File: src/rtl/norm_pkg.sv
// Shared defaults and lane/saturation helpers for the normalizer output collector.
package norm_pkg;

  localparam int COL_DEF     = 16;
  localparam int BW_PSUM_DEF = 11;
  localparam int W_OUT_DEF   = 4;
  localparam int DEPTH_DEF   = 4;

  function automatic int lane_msb(input int lane, input int w);
    return lane * w + w - 1;
  endfunction

  function automatic int sat_max(input int w);
    return (1 << (w - 1)) - 1;
  endfunction

  function automatic int sat_min(input int w);
    return -(1 << (w - 1));
  endfunction

endpackage

File: src/rtl/requant_sat.sv
// Requantizes one signed value: round-half-up arithmetic right shift, then saturation to W_OUT bits.
module requant_sat
  import norm_pkg::*;
#(
  parameter int BW_PSUM = BW_PSUM_DEF,
  parameter int W_OUT   = W_OUT_DEF,
  parameter int SHW     = $clog2(BW_PSUM)
) (
  input  logic        [SHW-1:0]     shift,
  input  logic signed [BW_PSUM-1:0] value,
  output logic signed [W_OUT-1:0]   result
);

  // Wide enough that the rounding constant never wraps, even for shift values beyond BW_PSUM.
  localparam int SW = BW_PSUM + (1 << SHW);
  localparam logic signed [SW-1:0] Q_MAX = SW'(sat_max(W_OUT));
  localparam logic signed [SW-1:0] Q_MIN = SW'(sat_min(W_OUT));

  logic signed [SW-1:0] value_ext;
  logic signed [SW-1:0] rnd;
  logic signed [SW-1:0] sum;
  logic signed [SW-1:0] shifted;

  always_comb begin
    value_ext = SW'(value);
    rnd       = '0;
    if (shift != '0) begin
      rnd = SW'(1) << (shift - SHW'(1));
    end
    sum     = value_ext + rnd;
    shifted = sum >>> shift;
    if (shifted > Q_MAX) begin
      result = Q_MAX[W_OUT-1:0];
    end else if (shifted < Q_MIN) begin
      result = Q_MIN[W_OUT-1:0];
    end else begin
      result = shifted[W_OUT-1:0];
    end
  end

endmodule

File: src/rtl/norm_out_collector.sv
// Collects paired normalizer lanes into requantized rows and buffers them in a small row FIFO.
module norm_out_collector
  import norm_pkg::*;
#(
  parameter int COL     = COL_DEF,
  parameter int BW_PSUM = BW_PSUM_DEF,
  parameter int W_OUT   = W_OUT_DEF,
  parameter int DEPTH   = DEPTH_DEF
) (
  input  logic                        clk,
  input  logic                        reset,
  input  logic                        clear,
  input  logic [$clog2(BW_PSUM)-1:0]  shift,
  input  logic                        norm_valid,
  input  logic signed [BW_PSUM-1:0]   psum_norm_1,
  input  logic signed [BW_PSUM-1:0]   psum_norm_2,
  output logic                        out_valid,
  input  logic                        out_ready,
  output logic [COL*W_OUT-1:0]        out_row,
  output logic                        overflow,
  output logic [15:0]                 rows_done
);

  localparam int HALF = COL / 2;
  localparam int KW   = (HALF > 1) ? $clog2(HALF) : 1;
  localparam int AW   = (DEPTH > 1) ? $clog2(DEPTH) : 1;
  localparam int CW   = AW + 1;
  localparam int RW   = COL * W_OUT;
  localparam int SHW  = $clog2(BW_PSUM);

  logic [KW-1:0]             lane_cnt;
  logic [RW-1:0]             stage;
  logic [RW-1:0]             row_full;
  logic signed [W_OUT-1:0]   q_lane [COL];

  logic [RW-1:0]             mem [DEPTH];
  logic [AW-1:0]             wr_ptr;
  logic [AW-1:0]             rd_ptr;
  logic [CW-1:0]             count;

  logic                      last_lane;
  logic                      full;
  logic                      pop;
  logic                      push_req;
  logic                      push_ok;
  logic                      drop;

  // Lower half of the lanes comes from core1, upper half from core2.
  for (genvar i = 0; i < COL; i++) begin : g_lane
    logic signed [BW_PSUM-1:0] src;
    if (i < HALF) begin : g_core1
      assign src = psum_norm_1;
    end else begin : g_core2
      assign src = psum_norm_2;
    end
    requant_sat #(
      .BW_PSUM (BW_PSUM),
      .W_OUT   (W_OUT),
      .SHW     (SHW)
    ) u_requant (
      .shift  (shift),
      .value  (src),
      .result (q_lane[i])
    );
  end

  // The completing pair is merged here so the row can be pushed on the same edge.
  always_comb begin
    row_full = stage;
    for (int i = 0; i < HALF; i++) begin
      if (KW'(i) == lane_cnt) begin
        row_full[lane_msb(i, W_OUT) -: W_OUT]        = q_lane[i];
        row_full[lane_msb(i + HALF, W_OUT) -: W_OUT] = q_lane[i + HALF];
      end
    end
  end

  assign last_lane = (lane_cnt == KW'(HALF - 1));
  assign full      = (count == CW'(DEPTH));
  assign out_valid = (count != '0);
  assign pop       = out_valid && out_ready;
  assign push_req  = norm_valid && last_lane;
  assign push_ok   = push_req && (!full || pop);
  assign drop      = push_req && !push_ok;
  assign out_row   = out_valid ? mem[rd_ptr] : '0;

  always_ff @(posedge clk or posedge reset) begin
    if (reset) begin
      lane_cnt  <= '0;
      stage     <= '0;
      wr_ptr    <= '0;
      rd_ptr    <= '0;
      count     <= '0;
      overflow  <= 1'b0;
      rows_done <= '0;
    end else if (clear) begin
      lane_cnt <= '0;
      stage    <= '0;
      wr_ptr   <= '0;
      rd_ptr   <= '0;
      count    <= '0;
      overflow <= 1'b0;
    end else begin
      if (norm_valid) begin
        stage    <= row_full;
        lane_cnt <= last_lane ? '0 : lane_cnt + KW'(1);
      end
      if (push_ok) begin
        wr_ptr    <= wr_ptr + AW'(1);
        rows_done <= rows_done + 16'd1;
      end
      if (drop) begin
        overflow <= 1'b1;
      end
      if (pop) begin
        rd_ptr <= rd_ptr + AW'(1);
      end
      case ({push_ok, pop})
        2'b10:   count <= count + CW'(1);
        2'b01:   count <= count - CW'(1);
        default: count <= count;
      endcase
    end
  end

  // Row storage needs no reset: an empty FIFO masks out_row to zero.
  always_ff @(posedge clk) begin
    if (!reset && !clear && push_ok) begin
      mem[wr_ptr] <= row_full;
    end
  end

endmodule

File: config.mk
export PLATFORM = ihp-sg13g2
export DESIGN_NAME = norm_out_collector
export DESIGN_NICKNAME = d
export VERILOG_FILES = /design/src/rtl/norm_pkg.sv /design/src/rtl/requant_sat.sv /design/src/rtl/norm_out_collector.sv
export SDC_FILE = /design/constraint.sdc
export NUM_CORES = 1
export LEC_CHECK = 0
export ABC_AREA = 1
export BUFFER_PORTS_ARGS = -buffer_cell sg13g2_buf_2
export CORE_ASPECT_RATIO = 0.9
export CORE_MARGIN = 30
export CORE_UTILIZATION = 45
export CTS_BUF_LIST = sg13g2_buf_8
export DETAILED_ROUTE_END_ITERATION = 10
export PLACE_DENSITY = 0.7
export SLEW_MARGIN = 20
export SYNTH_ARGS = -nofsm -noshare
export SYNTH_HDL_FRONTEND = slang
export SYNTH_HIERARCHICAL = 1
export SYNTH_SLANG_ARGS = --single-unit
File: constraint.sdc
create_clock -name clk -period 2.3 [get_ports clk]
set_clock_uncertainty 0.05 [all_clocks]
set_input_delay 0.115 -clock clk [delete_from_list [all_inputs] [get_ports clk]]
set_output_delay 0.115 -clock clk [all_outputs]
set_load 0.02 [all_outputs]
Yosys cells after proc, flatten, opt, wreduce, memory -nomap -nowiden
Memory sizes are Yosys's and may differ from the RTL's. Cells that the tools add are included.

Multiplexer cells: 37. Bitwise operators: 1. Eq/ne operators: 11. Magnitude comparators: 4. $add $sub $neg: 9. Reduce and logical (&&, ||, !) cells: 20. Shift operators: 3.

Operator list (count): 2-to-1 mux 64 bit (3); 2-to-1 mux 4 bit (20); adder 11 x 27 -> 27 bit (2); greater-than comparator 27 x 4 -> 1 bit, second input constant (2); less-than comparator 27 x 4 -> 1 bit, second input constant (2); >>> shifter 27 x 4 -> 27 bit (2); 2-to-1 mux 27 bit (1); << shifter 1 x 4 -> 27 bit, first input constant (1); adder 16 x 1 -> 16 bit, second input constant (1); == test 3 bit, first input constant (4); 2-to-1 mux 3 bit (4); 2-to-1 mux 2 bit (4); nonzero test 2 bit (4); adder 3 x 1 -> 3 bit, second input constant (2); == test 2 x 3 -> 1 bit, first input constant (2); == test 3 bit, second input constant (2); logical AND 1 bit (6); case mux 3 bit (2 select lines) (1); nonzero test 3 bit (2); adder 2 x 1 -> 2 bit, second input constant (2); zero test 1 bit (4); 2-to-1 mux 1 bit (4); nonzero test 4 bit (1); subtractor 4 x 1 -> 4 bit, second input constant (1); other kinds (8) (8).

Output and inout bits: 82. Logic and storage cells: 93. Flip-flop bits (word level): 91. Memory bits (writable): 256. Memories: 1.

Memory list: mem (words 4, bits a word 64, read ports 1, clocked after Yosys merged registers in 0, wr ports 1, RTL line norm_out_collector.sv:36) `logic [RW-1:0] mem [DEPTH];`.

Longest topological paths before layout
Depth in word-level cells: 11. Gate-level depth with buffers: 33. Depth with buffers taken out: 32.

Hierarchy
The synthesis kept the hierarchy.

By module, submodules not included: requant_sat (instances 16, cells an instance 260, seq. area each 0.0 um^2, area each 2469.2 um^2); norm_out_collector (instances 1, cells an instance 1956, seq. area each 16999.1 um^2, area each 30489.2 um^2).

Worst setup path after synthesis
Ideal clock, no wire load.

Path type: input-to-reg. From: input port reset. To: memory mem[0][10] (netlist name). Stages on the path: 6. Library setup time: 0.127 ns. Buffers on the path: 3. Slack: 0.014 ns. Data required time: 2.123 ns. Arrival: 2.109 ns. Path through: inv_1 -> nand4_1 -> buf_1 -> buf_4 -> buf_4 -> o21ai_1.

Cells in the longest elaborated chain, start to end: 5.

Ends and longest elaborated chain: start: declaration (RTL line norm_out_collector.sv:11) `input logic reset,`; zero test 1 bit (RTL line norm_out_collector.sv:128) `if (!reset && !clear && push_ok) begin`; logical AND 1 bit (2 in a row) (RTL line norm_out_collector.sv:128); 2-to-1 mux 1 bit (RTL line norm_out_collector.sv:128); 2-to-1 mux 1 bit (implied by the code) (RTL line norm_out_collector.sv:129) `mem[wr_ptr] <= row_full;`; end: declaration (RTL line norm_out_collector.sv:36).

No other way between the ends.

==> summary.md <==
| Metric | Value |
|---|---|
| Status | finished, violations left |
| Failing checks | setup timing |
| Synth area leader | dfrbpq_1 |
| Area delta synth->final | 28.84% |
| Worst hold slack | between 0.07 and 0.08 ns |
| Crit-path max FO | 8 |
| Clk Latency, worst-skew pair | ~0.33 ns |
| Yosys Warn Count | 19 |
| CTS Buf Count | between 50 and 60 |
| Largest family of logic cells by synthesized area | simple AND/OR/NAND/NOR gates |
| WL final | roughly 180000 um |
| XOR/XNOR Fraction of Synth Area | 4.977% |
| Largest net degree at the start of global routing | 9 |
| Data required, critical path | approximately 2.4 ns |
| LEAKAGE | approximately 4.4 uW |
| Slew Viols, Final | 0 |
| Final nets | 8477 |
| Routed WL per cell | between 20 and 25 um |
| Ys flop type | dfrbpq_1 |
| Seq cells post-synth | around 350 |
| Syn avg cell area | approximately 11 sq um |
| Worst Path Class, Setup | in2reg |
| Core ar. | roughly 150000 sq um |
| GRT overflow | 0 |
| Die ar. | just over 200000 sq um |
| Hold wc startpoint | out_ready |
| Via count | approximately 46k |
| Synth Instances | around 6.1k |
| Setup TNS | -19.76 ns |
| Non-filler instance count after layout | 8453 |
| Overall power | between 15000 and 20000 uW |
| Max clock buf depth | 3 |
| Setup crit end kind | register |
| Pwr dens | approximately 200 nW/um^2 |
| Max H-tree Level | 3 |
| Die height | ~430 um |
| Worst-path clk slew | ~0.030 ns |
| Crit-path most repeated cell | buf_1 |
| Largest cells by area after synthesis | dfrbpq_1, nand2_1, o21ai_1 |
| Slew @ Worst Pin | ~0.60 ns |
| Max frequency | between 400 and 500 MHz |
| RR Startpoint | lane_cnt[1] |
| GRT Total Usage | between 10% and 20% |
| Max-cap violations | 0 |
| Critical Path AT | between 2 and 3 ns |
| Share of layout cells above drive strength 1 | a little over a fifth |
| Seq/Total Area, Yosys | between 20% and 30% |
| Crit path from | shift[0] |
| Clk sinks | roughly 350 |
| Hold Path Class | in2reg |
| Compound-cell area share of the yosys netlist | about 18% |
| Worst Slack Setup Final | -0.1812 ns |
| Tap Cells | 0 |
| Final setup violation count | approximately 230 |
| Simple-Gate Fraction of Synth Area | about two fifths |
| Antenna cells | 0 |
| Yosys top cell area share | ~24% |
| Final Cycle Share | 107.9% |
| Antenna violations before repair | 0 |
| CTS tree | built |
| Rel. slew slack | between 70% and 80% |
| RePlAce Congestion | about 0.50 |
| R2R depth | 11 |
| Core Rows | 98 |
| Most frequent cells in the layout | buf_1, nand2_1, nand2_2 |
| Vias in the first global route | about 45k |
| Setup crit start kind | input pin |
| Proportion of synthesized area in mux cells | 0% |
| Pins over their fanout limit | 0 |
| Drc violations | 0 |
| Starting Density | around 46% |
| Post-Place Cells | about 8k |
| Syn Std Cell Area | roughly 70000 sq um |
| CP Capture Point | mem[0][61] |
| R2R Path End | mem[1][51] |
| Most common cell after layout, fill and taps aside | buf_1 |
| R2R Setup Slk | ~0.050 ns |
| Hold Vio Cnt, Final | 0 |
| First-pass GRT wire length | between 200000 and 300000 um |
| Synth unique cells | 36 |
| Die W | approximately 480 um |
| Hpwl dp | around 140000 um |
| Final Util | between 50% and 60% |
| 1st-pass router iterations | 5 |
| Slowest cell on crit path | xnor2_1 |
| Starting DRT DRC Count | 2513 |
| Max VDD drop | between 0.007 and 0.008 V |
| Drt via density | roughly 5.4 |
| # IOs | 113 |
| CTS root buffer | buf_8 |
| Number of routed nets with antenna violations | 0 |
| RSZ-0062 raised after global routing | yes |
| CP peak stage delay | 0.13 ns |
| Port-buffer cells | approximately 110 |
| Final min period | roughly 2.5 ns |
-- critical path, delay by kind of cell --
| family | cells | cell delay, ns |
|---|---|---|
| buffers and inverters | 17 | 1.21 |
| AND/OR/NAND/NOR | 8 | 0.45 |
| AO/OA/AOI/OAI | 6 | 0.56 |
| XOR/XNOR | 2 | 0.26 |
-- cell type report --
type,instances,area [sq um]
clock buffer,58,1368
tie,256,1858
sequential,347,17000
timing repair buffer,2284,20170
fill,9041,63620
clock inverter,5,34.47
inverter,840,5360
multi-input combinational,4663,44400
-- cells in the mapped netlist (37+ instances only) --
cell type and instances:
nand2_1 1159, inv_1 742, o21ai_1 568, nor2_1 561
nand2_2 466, a21oi_1 455, nand3_1 441, dfrbpq_1 347
nor2_2 161, xnor2_1 155, nor3_1 133, buf_1 92
xor2_1 85, a21o_1 80, a22oi_1 80, nor2b_1 67
a21oi_2 64, buf_8 57, buf_16 48, buf_2 37
-- worst min path at each step --
stage	endpoint	depth (start not counted)
finish	rd_ptr[1]	5
global route	rd_ptr[1]	5
CTS	rd_ptr[1]	5
detailed placement	mem[0][34]	2
global placement	rows_done[12]	1
floorplan	lane_cnt[2]	2
-- registers in the layout, indices dropped and copies added (netlist names) --
| name | flops |
|---|---|
| count | 3 |
| stage | 64 |
| overflow | 1 |
| lane_cnt | 3 |
| mem | 256 |
| rd_ptr | 2 |
| rows_done | 16 |
| wr_ptr | 2 |
-- report_power, final --
group	internal, uW	switching [uW]
clock	1870	1610
sequential	7970	49.2
combinational	2320	3900
total	12200	5560
-- per-layer routing --
metal   track usage, %  wire (um)  up-vias
Metal4          0.1560       8407       11
Metal1               -          -    24220
Metal3           17.82      79880     1401
Metal5               0        183        -
Metal2           24.76      89380    20350
-- timing repair --
| action | in CTS | in global routing |
|---|---|---|
| pin swaps | 84 | 273 |
| endpoints found under the setup margin | 240 | 249 |
| resized for setup | 133 | 475 |
| endpoints found under the hold margin | 4 | 0 |
| setup buffers | 134 | 162 |
| hold buffers | 2 | 0 |
-- cell families after synthesis --
group,Yosys count
AO/OA/AOI/OAI,1263
XOR/XNOR,240
buffers and inverters,1105
flip-flops,347
other,1
AND/OR/NAND/NOR,3160
-- stage by stage --
stage	setup WS, ns	cell area (sq um)
5_1_grt	-0.3812	90190
2_1_floorplan	0.01399	71850
3_5_place_dp	-0.6343	83570
3_3_place_gp	-0.5316	83570
4_1_cts	-0.002320	86860
6_report	-0.1812	90190
No activity file was read; power rests on OpenSTA's default activity.
